**src/rtl/sr_latch_pkg.sv**
```systemverilog
// Shared encodings and helpers for the clocked SR latch bank.
package sr_latch_pkg;

  // Rules for resolving a cell whose set and reset are both asserted
  localparam int unsigned SR_RST_DOM = 0;
  localparam int unsigned SR_SET_DOM = 1;
  localparam int unsigned SR_HOLD    = 2;
  localparam int unsigned SR_TOGGLE  = 3;

  // Width needed to count 0..filterCycles without wrapping
  function automatic int unsigned filterCntWidth(input int unsigned filterCycles);
    return $clog2(filterCycles + 1);
  endfunction

endpackage

```
**src/rtl/sr_input_filter.sv**
```systemverilog
// One-bit synchroniser followed by a consecutive-cycle glitch filter.
module sr_input_filter
  import sr_latch_pkg::*;
#(
  parameter int unsigned SYNC_STAGES   = 2,
  parameter int unsigned FILTER_CYCLES = 4
) (
  input  logic clk,
  input  logic notRst,
  input  logic rawIn,
  output logic filtered
);

  localparam int unsigned CntW = filterCntWidth(FILTER_CYCLES);

  logic [SYNC_STAGES-1:0] syncQ;
  logic [CntW-1:0]        cntQ, cntD;
  logic                   filtQ, filtD;
  logic                   synced;

  assign synced   = syncQ[SYNC_STAGES-1];
  assign filtered = filtQ;

  // The filtered value follows on the edge the count would reach FILTER_CYCLES
  always_comb begin
    filtD = filtQ;
    cntD  = '0;
    if (synced != filtQ) begin
      if (cntQ == CntW'(FILTER_CYCLES - 1)) begin
        filtD = synced;
      end else begin
        cntD = cntQ + CntW'(1);
      end
    end
  end

  always_ff @(posedge clk or negedge notRst) begin
    if (!notRst) begin
      syncQ <= '1;
      cntQ  <= '0;
      filtQ <= 1'b1;
    end else begin
      syncQ <= {syncQ[SYNC_STAGES-2:0], rawIn};
      cntQ  <= cntD;
      filtQ <= filtD;
    end
  end

endmodule

```
**src/rtl/sr_latch_bank.sv**
```systemverilog
// Bank of independent clocked SR cells fed by filtered active-low set/reset inputs.
module sr_latch_bank
  import sr_latch_pkg::*;
#(
  parameter int unsigned CHANNELS      = 4,
  parameter int unsigned SYNC_STAGES   = 2,
  parameter int unsigned FILTER_CYCLES = 4,
  parameter int unsigned MODE          = 0
) (
  input  logic                clk,
  input  logic                notRst,
  input  logic [CHANNELS-1:0] notS,
  input  logic [CHANNELS-1:0] notR,
  input  logic                clearAll,
  output logic [CHANNELS-1:0] Q,
  output logic [CHANNELS-1:0] notQ,
  output logic [CHANNELS-1:0] setPulse,
  output logic [CHANNELS-1:0] resetPulse,
  output logic [CHANNELS-1:0] invalid
);

  logic [CHANNELS-1:0] fs, fr;
  logic [CHANNELS-1:0] qQ, qD;
  logic [CHANNELS-1:0] bothQ;
  logic [CHANNELS-1:0] setPulseQ, resetPulseQ;

  for (genvar i = 0; i < CHANNELS; i++) begin : gen_filters
    sr_input_filter #(
      .SYNC_STAGES  (SYNC_STAGES),
      .FILTER_CYCLES(FILTER_CYCLES)
    ) u_filt_s (
      .clk     (clk),
      .notRst  (notRst),
      .rawIn   (notS[i]),
      .filtered(fs[i])
    );

    sr_input_filter #(
      .SYNC_STAGES  (SYNC_STAGES),
      .FILTER_CYCLES(FILTER_CYCLES)
    ) u_filt_r (
      .clk     (clk),
      .notRst  (notRst),
      .rawIn   (notR[i]),
      .filtered(fr[i])
    );
  end

  assign invalid = ~fs & ~fr;

  always_comb begin
    qD = qQ;
    for (int i = 0; i < CHANNELS; i++) begin
      unique case ({fs[i], fr[i]})
        2'b01:   qD[i] = 1'b1;
        2'b10:   qD[i] = 1'b0;
        2'b11:   qD[i] = qQ[i];
        default: begin
          case (MODE)
            SR_RST_DOM: qD[i] = 1'b0;
            SR_SET_DOM: qD[i] = 1'b1;
            // Toggle only on the first edge of a both-asserted run
            SR_TOGGLE:  qD[i] = bothQ[i] ? qQ[i] : ~qQ[i];
            default:    qD[i] = qQ[i];
          endcase
        end
      endcase
    end
    if (clearAll) begin
      qD = '0;
    end
  end

  always_ff @(posedge clk or negedge notRst) begin
    if (!notRst) begin
      qQ          <= '0;
      bothQ       <= '0;
      setPulseQ   <= '0;
      resetPulseQ <= '0;
    end else begin
      qQ          <= qD;
      bothQ       <= invalid;
      setPulseQ   <= qD & ~qQ;
      resetPulseQ <= ~qD & qQ;
    end
  end

  assign Q          = qQ;
  assign notQ       = ~qQ;
  assign setPulse   = setPulseQ;
  assign resetPulse = resetPulseQ;

endmodule

```
**config.mk**
```make
export PLATFORM = asap7
export DESIGN_NAME = sr_latch_bank
export DESIGN_NICKNAME = d
export VERILOG_FILES = /design/src/rtl/sr_latch_pkg.sv /design/src/rtl/sr_input_filter.sv /design/src/rtl/sr_latch_bank.sv
export SDC_FILE = /design/constraint.sdc
export NUM_CORES = 1
export LEC_CHECK = 0
export ABC_AREA = 1
export ABC_CLOCK_PERIOD_IN_PS = 694
export BUFFER_PORTS_ARGS = -buffer_cell BUFx2_ASAP7_75t_R
export CAP_MARGIN = 25
export CORE_MARGIN = 0.75
export CORE_UTILIZATION = 35
export CORNER = WC
export DETAILED_ROUTE_END_ITERATION = 16
export SETUP_SLACK_MARGIN = 2.0
export SLEW_MARGIN = 10
export SYNTH_ARGS = -nofsm -noshare
export SYNTH_HDL_FRONTEND = slang
export SYNTH_SLANG_ARGS = --single-unit
```
**constraint.sdc**
```tcl
# times in ps, capacitances in fF
create_clock -name clk -period 694 [get_ports clk]
set_input_delay 173.5 -clock clk [delete_from_list [all_inputs] [get_ports clk]]
set_output_delay 173.5 -clock clk [all_outputs]
set_load 0.5 [all_outputs]
```
# == After elaboration in Yosys (flattened, before gate mapping) ==
# Cells that the tools add are included.
# Widths: inputs -> output; s select.
# op_classes
addsub,8
eq_ne,24
n_mux,21
n_bitwise,7
reduce_logical,8
# ops
op,count
$mux 3,16
$add 3x1->3 const B,8
$eq 3x2->1 const B,8
$not 4->4,4
$reduce_and 2->1,8
$and 4x4->4,3
$eq 2x1->1 const B,4
$eq 2x2->1 const B,4
$ne 1x1->1,8
$pmux 1 s2,4
$mux 4,1
# word_totals
regBits,60
inputBits,11
out_inout_bits,20
elab_cells,95

# == Longest topological paths before layout ==
# Gate-level depths: netlist of the first run.
# logic_depth
depth_word,5
mapped_depth,4
mapped_depth_nobuf,4

# == By module ==
# Synthesis of the first run repeated with hierarchy kept, for this count alone.
# unflattened
hier_cells,230
hier_area_um2,38.608
# by_module_without_submodules
module,instances,cells_each,area_per_inst_um2,seq_area_each_um2
sr_input_filter at gen_filters[0].u_filt_r ...,7,23,3.805,2.274
sr_latch_bank,1,46,7.902,4.549
sr_input_filter at gen_filters[0].u_filt_s,1,23,4.068,2.274

# == Least setup slack after synthesis of the first run ==
# Ideal clock, no wire load.
# synth_timing
kind,register to output
startpoint,register gen_filters[3].u_filt_r.filtQ
endpoint,output port invalid[3]
t_arrival_ps,157.0
required_time_ps,520.5
slack_ps,363.5
path_stages_with_launch,2
n_path_buf,0
path_cell_list,DFFASRHQNx1 AND2x2
# synth_between
elab_chain_len,2
# synth_rtl
item,line,rtl
"start, declared",sr_input_filter.sv:18,"logic filtQ, filtD;"
"start signal, assigned",sr_input_filter.sv:45,filtQ <= filtD;
$not 4->4,sr_latch_bank.sv:49,assign invalid = ~fs & ~fr;
$and 4x4->4,sr_latch_bank.sv:49,
"end, declared",sr_latch_bank.sv:19,output logic [CHANNELS-1:0] invalid
# No other way between the ends.

# == Worst setup path in the final report of the first run ==
# layout_timing
startpoint,register gen_filters[0].u_filt_r.filtQ
endpoint,output port invalid[0]
# layout_between
elab_chain_len,2
# layout_rtl
item,line
"start, declared",sr_input_filter.sv:18
"start signal, assigned",sr_input_filter.sv:45
$not 4->4,sr_latch_bank.sv:49
$and 4x4->4,sr_latch_bank.sv:49
# No other way between the ends.

==> results of run 1 <==
## sequential cells by signal, indices dropped and copies added, names as in the netlist
register,cells
Q,4
gen_filters.u_filt_r.cntQ,12
gen_filters.u_filt_r.filtered,4
gen_filters.u_filt_r.syncQ,8
gen_filters.u_filt_s.cntQ,12
gen_filters.u_filt_s.filtered,4
gen_filters.u_filt_s.syncQ,8
resetPulse,4
setPulse,4
## power breakdown
group	switching (W)	internal [W]	total (W)
combinational	0.0000412	0.0000391	0.0000805
clock	0.0000261	0.0000291	0.0000552
sequential	0.0000191	0.0000895	0.000109
## critical path: cells and delay by family, from the launching register on
family | cells | cell delay [ps]
AND/OR/NAND/NOR | 1 | 50
buffers and inverters | 1 | 29
flip-flops | 1 | 126
## final timing paths
| check | from | end | slack, ps | cells past startpoint |
|---|---|---|---|---|
| max | gen_filters[0].u_filt_r.filtered$_DFFE_PN1P_ | invalid[0] | 225 | 2 |
| min | gen_filters[3].u_filt_s.syncQ[0]$_DFF_PN1_ | gen_filters[3].u_filt_s.syncQ[1]$_DFF_PN1_ | 59 | 1 |
| max reg2reg | gen_filters[3].u_filt_r.filtered$_DFFE_PN1P_ | setPulse[3]$_DFF_PN0_ | 444 | 2 |
| min reg2reg | gen_filters[3].u_filt_s.syncQ[0]$_DFF_PN1_ | gen_filters[3].u_filt_s.syncQ[1]$_DFF_PN1_ | 59 | 1 |
| max in group asynchronous | notRst | gen_filters[3].u_filt_s.syncQ[0]$_DFF_PN1_ | 426 | 2 |
| min in group asynchronous | notRst | gen_filters[1].u_filt_s.cntQ[0]$_DFF_PN0_ | 102 | 1 |
## through the flow
step                power [W]  hold slack, ps  setup WS [ps]
global placement     0.000191            67.4            332
CTS                  0.000247            59.7            221
floorplan            0.000174            67.2            363
finish               0.000245            59.0            225
detailed placement   0.000192            67.9            329
global route         0.000256            60.1            208
## cell type report
cell class	count	area [um^2]
clock buffers	14	1.52
inverters	61	2.73
fillers	530	60.1
well taps	76	2.22
repair buffers	31	2.35
tie cells	60	2.62
flip-flops and latches	60	22.7
multi-input cells	96	11.6
## layout by cell type, fill, tap and decap left out, drive strengths merged
| cell | n |
|---|---|
| OAI21 | 8 |
| NOR3 | 9 |
| DFFASRHQN | 60 |
| AOI211 | 4 |
| AND4 | 4 |
| OA21 | 4 |
| NOR2 | 23 |
| INV | 61 |
| NAND2 | 16 |
| NAND3 | 8 |
| XNOR2 | 15 |
| TIEHI | 60 |
| BUF | 45 |
| AND2 | 5 |
## kinds of logic (layout without fill, tap and decap cells)
logic type | count (synthesis) | in the layout | synth area share (%)
XOR/XNOR | 15 | 15 | 6.71
AND/OR/NAND/NOR | 65 | 65 | 18.8
AO/OA/AOI/OAI | 16 | 16 | 5.46
buffers and inverters | 62 | 106 | 8.00
other | 1 | 60 | 0.117
flip-flops | 60 | 60 | 60.9
## layer usage
| layer | track usage (%) | part of all wire, % | vias to the layer above |
|---|---|---|---|
| M2 | 10.9 | 41 | 1131 |
| M6 | 0 | 0 | 0 |
| M4 | 2.12 | 8.1 | 20 |
| M1 | - | - | 769 |
| M7 | 0 | 0 | - |
| M5 | 1.93 | 3.7 | 0 |
| M3 | 9.35 | 47 | 64 |
==> run_results.csv, run 1 <==
group,metric,value,unit
floorplan,io-pin-count,31,
power,p_leak,352,nW
logic_synthesis,synth_cells,219,
timing,setup-tns-final,0,ps
worst_hold_path,min_path_type,"register to register",
cells_and_area,final_layout_size_suffix_gt1_share,20.8,%
routing,final_antenna_net_count,0,
clock_tree,cts_tree,"done",
logic_synthesis,ys_ff_latch,60,
cells_and_area,diodes,0,
timing,tightest_slew,195,ps
grt,grt_pass1_vias,1942,
worst_setup_path,cp_data_required_time,521,ps
grt,grt_pass1_wl,857,um
routing,routed-wl-m3,232,um
floorplan,start_util,35.3,%
worst_setup_path,path_cells,"AND2x2, BUFx2",
routing,wl_per_cell,1.24,um
routing,vias,1984,
timing,setup_viol,0,
logic_synthesis,avgSynthCellArea,0.171,um^2
cells_and_area,synthToLayoutAreaGrowth,22.5,%
clock_tree,cts_resized,0,
logic_synthesis,yosysTopAreaCellShare,60.9,%
cells_and_area,final_util,43.2,%
clock_tree,h-tree-depth,3,
place,hpwl,369,um
floorplan,rows,38,
logic_synthesis,ys_seq_area_share,60.9,%
routing,wl_m2,202,um
routing,wl_m4,40,um
routing,first_iter_violations,49,
worst_setup_path,max_stage_delay,126,ps
timing,slew_violations,0,
logic_synthesis,yosys.cell_types.count,16,
worst_setup_path,critPathKind,"register to output pin",
routing,drc_errors,0,
timing,min_period,469,ps
clock_tree,cts_setup_buffers,0,
place,portBuffers,30,
logic_synthesis,synth_top_area_cell,"DFFASRHQNx1",
place,place_area,44.3,um^2
timing,maxSlewHeadroom,38.9,%
grt,grt_max_degree,37,
clock_tree,numCtsBuffers,9,
floorplan,die_h,11.8,um
routing,viasPerCell,4.98,
logic_synthesis,ys_warn_count,1,
cells_and_area,design_area,45.8,um^2
clock_tree,clock_sinks,60,
logic_synthesis,async_reset_ff_share,100,%
power,vdd_drop_max,1720,uV
outcome,outcome,"finished, final reports clean",
clock_tree,clk_pin_slew,44,ps
timing,finalClockSkew,7.97,ps
clock_tree,postCtsHoldBufs,0,
clock_tree,clk_latency,90,ps
floorplan,die_w,11.8,um
timing,rsz0062_at_grt,"false",
floorplan,die_area,140,um^2
timing,fmax,2130,MHz
timing,period_share,67.5,%
routing,firstDrtPassIters,2,
grt,grt_usage,4.89,%
worst_setup_path,cp-start-kind,"register",
worst_setup_path,crit_arrival,295,ps
floorplan,core_area,106,um^2
timing,hold_viol,0,
logic_synthesis,syn_area,37.4,um^2
grt,grt-ovfl-total,0,
worst_setup_path,worst_setup_path_end_kind,"output pin",
cells_and_area,stdcell_count,398,
worst_setup_path,critical_path.max_fanout,5,
place,gp_congestion,0.501,
logic_synthesis,synth_common_cells,"DFFASRHQNx1 (60), INVx1 (60), NOR2x1 (23)",
clock_tree,cts-root-buf,"BUFx2",
clock_tree,cts_buffer_depth,2,
routing,totalWireLength,493,um
worst_setup_path,crit_slowest_cell,"DFFASRHQNx1",
run,cap_viol_max_count,0,
cells_and_area,nets,330,
power,pwr_density_cell,5340,nW/um^2
logic_synthesis,synth_ff_type,"DFFASRHQNx1",
place,dp.cells,384,
logic_synthesis,netlist_top_cells_area,"DFFASRHQNx1 (61%), INVx1 (7.0%), NOR2x1 (5.4%)",
Note: power is estimated with default switching activity, not from simulation.
==> run 2, diff against run 1 <==
- ABC_AREA: 1 -> 0
- ABC_CLOCK_PERIOD_IN_PS: 694 -> 457
- clock period: 694 -> 457 ps (I/O delays scaled with it)
==> run 2 against run 1 <==
Effect of this change:
- area after synthesis is 6.6% lower
- die area shrank 5.7%
- final cell count decreased by 9.5%
- sequential power grew 61%
- core utilization is 0.83 points higher
- sequential share of layout area increased by 3.7 points
- worst hold slack worse by 44 ps
==> run_results.csv, run 2 <==
group,metric,value,unit
grt,grt_usage,4.70,%
logic_synthesis,netlist_top_cells_area,"DFFASRHQNx1 (65%), XOR2x2 (7.3%), AND2x2 (5.0%)",
worst_setup_path,cp-start-kind,"register",
worst_setup_path,reg2reg_slack,201,ps
worst_hold_path,min_path_type,"input pin to register",
timing,min_period,406,ps
grt,grt_pass1_vias,1766,
place,gp_congestion,0.515,
floorplan,die_w,11.5,um
logic_synthesis,synth_most_common_cell,"DFFASRHQNx1",
timing,hold_viol,0,
floorplan,die_area,132,um^2
clock_tree,postCtsHoldBufs,0,
worst_setup_path,worst_setup_path_end_kind,"output pin",
worst_setup_path,crit_arrival,292,ps
logic_synthesis,synth_common_cells,"DFFASRHQNx1 (60), INVx1 (28), AND2x2 (20)",
worst_setup_path,r2r_cells,2,
logic_synthesis,synth_cells,189,
worst_setup_path,critical_path.max_fanout,4,
timing,setup_viol,0,
timing,period_share,88.9,%
clock_tree,clk_latency,93,ps
worst_setup_path,max_stage_delay,124,ps
cells_and_area,final_util,44.1,%
floorplan,start_util,36.2,%
cells_and_area,nets,294,
routing,first_iter_violations,25,
place,hpwl,327,um
clock_tree,cts_setup_buffers,0,
logic_synthesis,synth_top_area_cell,"DFFASRHQNx1",
routing,drc_errors,0,
worst_setup_path,crit_path_start,"gen_filters[0].u_filt_r.filtered$_DFFE_PN1P_",
cells_and_area,multi_input_area,9.74,um^2
logic_synthesis,ys_warn_count,1,
clock_tree,cts_resized,0,
clock_tree,clk_pin_slew,52,ps
timing,slew_violations,0,
cells_and_area,synthToLayoutAreaGrowth,21.9,%
clock_tree,cts_buffer_depth,2,
grt,grt_pass1_wl,804,um
floorplan,die_h,11.5,um
floorplan,rows,36,
floorplan,io-pin-count,31,
clock_tree,cts-root-buf,"BUFx2",
worst_setup_path,crit_slowest_cell,"DFFASRHQNx1",
floorplan,core_area,96.6,um^2
worst_setup_path,critPathKind,"register to output pin",
worst_setup_path,reg2reg_to,"gen_filters[2].u_filt_s.cntQ[2]$_DFF_PN0_",
worst_setup_path,r2r-start,"gen_filters[2].u_filt_s.filtered$_DFFE_PN1P_",
timing,fmax,2460,MHz
outcome,outcome,"finished, final reports clean",
logic_synthesis,yosys.cell_types.count,12,
power,p_leak,356,nW
routing,viasPerCell,4.97,
timing,maxSlewHeadroom,60.3,%
routing,firstDrtPassIters,2,
grt,grt_max_degree,24,
logic_synthesis,syn_area,34.9,um^2
clock_tree,numCtsBuffers,9,
logic_synthesis,yosysTopAreaCellShare,65.1,%
routing,routed-wl-m3,204,um
logic_synthesis,ys_seq_area_share,65.1,%
power,pwr_density_cell,8750,nW/um^2
grt,grt-ovfl-total,0,
timing,tightest_slew,127,ps
cells_and_area,reg_top3,"gen_filters.u_filt_r.cntQ: 12 flops, gen_filters.u_filt_s.cntQ: 12 flops",
clock_tree,h-tree-depth,3,
cells_and_area,final_cell_mix,"DFFASRHQNx1 (60), TIEHIx1 (60), BUFx2 (39)",
routing,final_antenna_net_count,0,
cells_and_area,diodes,0,
routing,vias,1788,
cells_and_area,register_area,22.7,um^2
logic_synthesis,async_reset_ff_share,100,%
routing,totalWireLength,453,um
worst_setup_path,endpoint,"invalid[0]",
worst_setup_path,path_cells,"AND2x2, BUFx2",
timing,holdWs,15.1,ps
clock_tree,clock_sinks,60,
logic_synthesis,ys_ff_latch,60,
cells_and_area,final_layout_size_suffix_gt1_share,33.3,%
clock_tree,cts_tree,"done",
routing,wl_m4,30,um
worst_setup_path,cp_data_required_time,343,ps
routing,wl_per_cell,1.26,um
power,vdd_drop_max,2440,uV
cells_and_area,fillCellCount,511,
routing,wl_m2,200,um
timing,setup-tns-final,0,ps
place,portBuffers,30,
run,cap_viol_max_count,0,
logic_synthesis,synth_ff_type,"DFFASRHQNx1",
timing,rsz0062_at_grt,"false",
timing,finalClockSkew,9.27,ps
logic_synthesis,avgSynthCellArea,0.185,um^2
run 2: changes by cell type after synthesis, moves of 9 or more:
cell / change
AND3x1: +12
NOR3x1: -9
XOR2x2: +16
AND2x2: +15
INVx1: -32
run 2: final cells by class:
class / instances / area share, %
inverter: 28 / 2.88
tap: 72 / 4.93
multi-input combinational: 92 / 22.9
timing repair buffer: 32 / 5.86
clock buffer: 14 / 3.49
sequential: 60 / 53.4
tie: 60 / 6.16
clock inverter: 2 / 0.377
run 2: worst min-delay path by stage:
stage                                                           from                                         end  slack, ps  cells past startpoint
after floorplan           gen_filters[0].u_filt_r.syncQ[0]$_DFF_PN1_  gen_filters[0].u_filt_r.syncQ[1]$_DFF_PN1_         67                      1
after global placement    gen_filters[1].u_filt_r.syncQ[0]$_DFF_PN1_  gen_filters[1].u_filt_r.syncQ[1]$_DFF_PN1_         67                      1
after detailed placement  gen_filters[3].u_filt_r.syncQ[0]$_DFF_PN1_  gen_filters[3].u_filt_r.syncQ[1]$_DFF_PN1_         68                      1
after CTS                                                    notR[3]  gen_filters[3].u_filt_r.syncQ[0]$_DFF_PN1_         11                      1
after global routing                                         notR[0]  gen_filters[0].u_filt_r.syncQ[0]$_DFF_PN1_          3                      1
final                                                        notR[3]  gen_filters[3].u_filt_r.syncQ[0]$_DFF_PN1_         15                      1
run 2: report_power, final:
part           leakage, nW  switching [W]  total [W]  internal, W
sequential             134      0.0000328   0.000176     0.000143
combinational          195      0.0000386   0.000109    0.0000706
clock                 27.0      0.0000431  0.0000875    0.0000444
run 2: logic make-up (layout without fill, tap and decap cells):
group           Yosys count  count (layout)  share of synthesized area (%)
other cells               1              60                          0.125
xor+xnor                 16              16                           7.35
simple gates             56              56                           14.0
flops                    60              60                           65.1
compound gates           20              20                           6.51
buf+inv                  36              76                           6.85
run 2: critical path, delay by kind of cell, from the launching register on:
kind	cells	cell delay, ps
flops	1	124
simple gates	1	47
buf+inv	1	28
run 2: routing by layer:
| layer | GRT usage (%) | vias up | share of wire [%] |
|---|---|---|---|
| M3 | 8.17 | 69 | 45 |
| M7 | 0 | - | 0 |
| M2 | 11.1 | 997 | 44 |
| M5 | 2.12 | 0 | 3.8 |
| M4 | 2.08 | 21 | 6.6 |
| M6 | 0 | 0 | 0 |
| M1 | - | 701 | - |
run 2: per-stage QoR:
step,total power (W),setup slack (ps),area [um^2],cells
4_1_cts,0.000376,47.1,42.6,360
5_1_grt,0.000389,32.7,42.6,360
6_report,0.000373,50.6,42.6,360
3_3_place_gp,0.000288,158,40.9,344
2_1_floorplan,0.000261,188,37.5,248
3_5_place_dp,0.000289,156,40.9,344
==> run 3, diff against run 2 <==
- CORE_MARGIN: 0.75 -> 1.2
==> run 3 against run 2 <==
Effect of this change:
- clock skew decreased by 0.58 ps
- count of clock-buffer cells in the layout down 2
- critical path depth did not move
- die area grew 16%
- global-route usage is 0.39 points lower
- worst hold slack got worse by 0.81 ps
- total power down 4.6%
- sequential power about the same
- combinational power about the same
- first-iteration DRC count rose by 96%
- non-clock buffer count is the same
- highest routed layer unchanged
==> run_results.csv, run 3 (synthesis results as in run 2) <==
group,metric,value,unit
grt,grt_usage,4.31,%
timing,maxSlewHeadroom,49.5,%
clock_tree,cts_tree,"done",
cells_and_area,final_cell_mix,"DFFASRHQNx1 (60), TIEHIx1 (60), BUFx2 (40)",
worst_setup_path,critical_path.max_fanout,4,
power,p_leak,345,nW
cells_and_area,fillCellCount,483,
floorplan,die_area,153,um^2
routing,viasPerCell,5.07,
timing,slew_violations,0,
cells_and_area,synthToLayoutAreaGrowth,20.6,%
worst_setup_path,cp_data_required_time,343,ps
routing,wl_per_cell,1.32,um
routing,wl_m2,196,um
worst_setup_path,r2r_cells,2,
clock_tree,cts_buffer_depth,2,
clock_tree,h-tree-depth,3,
worst_setup_path,reg2reg_to,"gen_filters[3].u_filt_r.cntQ[2]$_DFF_PN0_",
place,hpwl,348,um
routing,final_antenna_net_count,0,
timing,holdWs,14.3,ps
cells_and_area,nets,294,
clock_tree,clk_latency,91,ps
timing,setup-tns-final,0,ps
routing,dr.max_layer_used,"M5",
place,gp_congestion,0.526,
place,place_area,40.8,um^2
cells_and_area,multi_input_area,9.74,um^2
worst_setup_path,reg2reg_slack,198,ps
power,internal_power,0.000241,W
timing,fmax,2460,MHz
power,power_frac_seq,49.4,%
place,dp.cells,344,
clock_tree,clock_sinks,60,
routing,routed-wl-m3,215,um
cells_and_area,diodes,0,
routing,first_iter_violations,49,
routing,firstDrtPassIters,3,
routing,drc_errors,0,
grt,grt-ovfl-total,0,
grt,grt_pass1_wl,830,um
worst_setup_path,r2r-start,"gen_filters[3].u_filt_r.filtered$_DFFE_PN1P_",
grt,grt_pass1_vias,1771,
power,p_clk_share,19.8,%
worst_setup_path,crit_arrival,292,ps
power,power_switching,0.000115,W
timing,rsz0062_at_grt,"false",
timing,setup_ws,50.8,ps
floorplan,core_area,96.6,um^2
timing,finalClockSkew,8.69,ps
run,cap_viol_max_count,0,
timing,hold_viol,0,
timing,min_period,406,ps
worst_setup_path,crit_path_start,"gen_filters[3].u_filt_r.filtered$_DFFE_PN1P_",
place,portBuffers,30,
cells_and_area,final_layout_size_suffix_gt1_share,33.3,%
clock_tree,clk_pin_slew,48,ps
floorplan,die_w,12.4,um
floorplan,die_h,12.4,um
floorplan,rows,36,
routing,totalWireLength,476,um
power,p_comb_share,30.8,%
cells_and_area,reg_top3,"gen_filters.u_filt_r.cntQ: 12 flops, gen_filters.u_filt_s.cntQ: 12 flops",
cells_and_area,design_area,42.1,um^2
cells_and_area,register_area,22.7,um^2
grt,grt_max_degree,30,
clock_tree,postCtsHoldBufs,0,
power,vdd_drop_max,2120,uV
routing,vias,1824,
timing,tightest_slew,162,ps
routing,wl_m4,41,um
floorplan,start_util,36.2,%
clock_tree,cts_resized,0,
worst_setup_path,critPathKind,"register to output pin",
worst_setup_path,endpoint,"invalid[3]",
clock_tree,numCtsBuffers,9,
place,dpl_worst_slack,155,ps
worst_setup_path,cp-start-kind,"register",
floorplan,io-pin-count,31,
clock_tree,cts-root-buf,"BUFx2",
clock_tree,cts_setup_buffers,0,
timing,period_share,88.9,%
worst_hold_path,min_path_type,"input pin to register",
worst_setup_path,worst_setup_path_end_kind,"output pin",
cells_and_area,stdcell_count,360,
power,pwr_density_cell,8440,nW/um^2
power,p_sw_share,32.2,%
timing,setup_viol,0,
outcome,outcome,"finished, final reports clean",
==> run 3: power by group through the flow <==
stage / clock (W) / sequential (W) / combinational, W
floorplan: 0 / 0.000175 / 0.0000855
global placement: 0 / 0.000178 / 0.000110
detailed placement: 0 / 0.000179 / 0.000110
CTS: 0.0000723 / 0.000176 / 0.000111
global route: 0.0000772 / 0.000179 / 0.000117
finish: 0.0000703 / 0.000176 / 0.000110
==> run 3: how the worst min path moves through the flow <==
stage / startpoint / cells after the start / end / slack, ps
after floorplan: gen_filters[0].u_filt_r.syncQ[0]$_DFF_PN1_ / 1 / gen_filters[0].u_filt_r.syncQ[1]$_DFF_PN1_ / 67
after global placement: gen_filters[1].u_filt_r.syncQ[0]$_DFF_PN1_ / 1 / gen_filters[1].u_filt_r.syncQ[1]$_DFF_PN1_ / 67
after detailed placement: gen_filters[1].u_filt_r.syncQ[0]$_DFF_PN1_ / 1 / gen_filters[1].u_filt_r.syncQ[1]$_DFF_PN1_ / 68
after CTS: notS[2] / 1 / gen_filters[2].u_filt_s.syncQ[0]$_DFF_PN1_ / 11
after global routing: notS[2] / 1 / gen_filters[2].u_filt_s.syncQ[0]$_DFF_PN1_ / 2
final: notS[2] / 1 / gen_filters[2].u_filt_s.syncQ[0]$_DFF_PN1_ / 14
==> run 3: area by class of cell <==
cell class / instances / area share [%]
tie: 60 / 6.23
tap: 72 / 4.99
sequential: 60 / 54.0
inverter: 28 / 2.91
timing repair buffer: 32 / 5.71
clock inverter: 4 / 0.693
multi-input combinational: 92 / 23.1
clock buffer: 12 / 2.32
==> run 3: routing by layer <==
layer | up-vias | track usage, %
M1 | 701 | -
M2 | 1041 | 9.61
M3 | 61 | 7.55
M4 | 21 | 2.28
M5 | 0 | 2.13
M6 | 0 | 0
M7 | - | 0
==> run 3: critical path, stage by stage, from the launching register on <==
cell         delay [ps]
DFFASRHQNx1         125
AND2x2               48
BUFx2                28
==> run 3: per-stage QoR <==
| step | power (W) | utilization (%) |
|---|---|---|
| after floorplan | 0.000261 | - |
| after global placement | 0.000288 | 42.3 |
| after detailed placement | 0.000290 | 42.3 |
| after CTS | 0.000359 | 43.6 |
| after global routing | 0.000374 | 43.6 |
| final | 0.000356 | 43.6 |
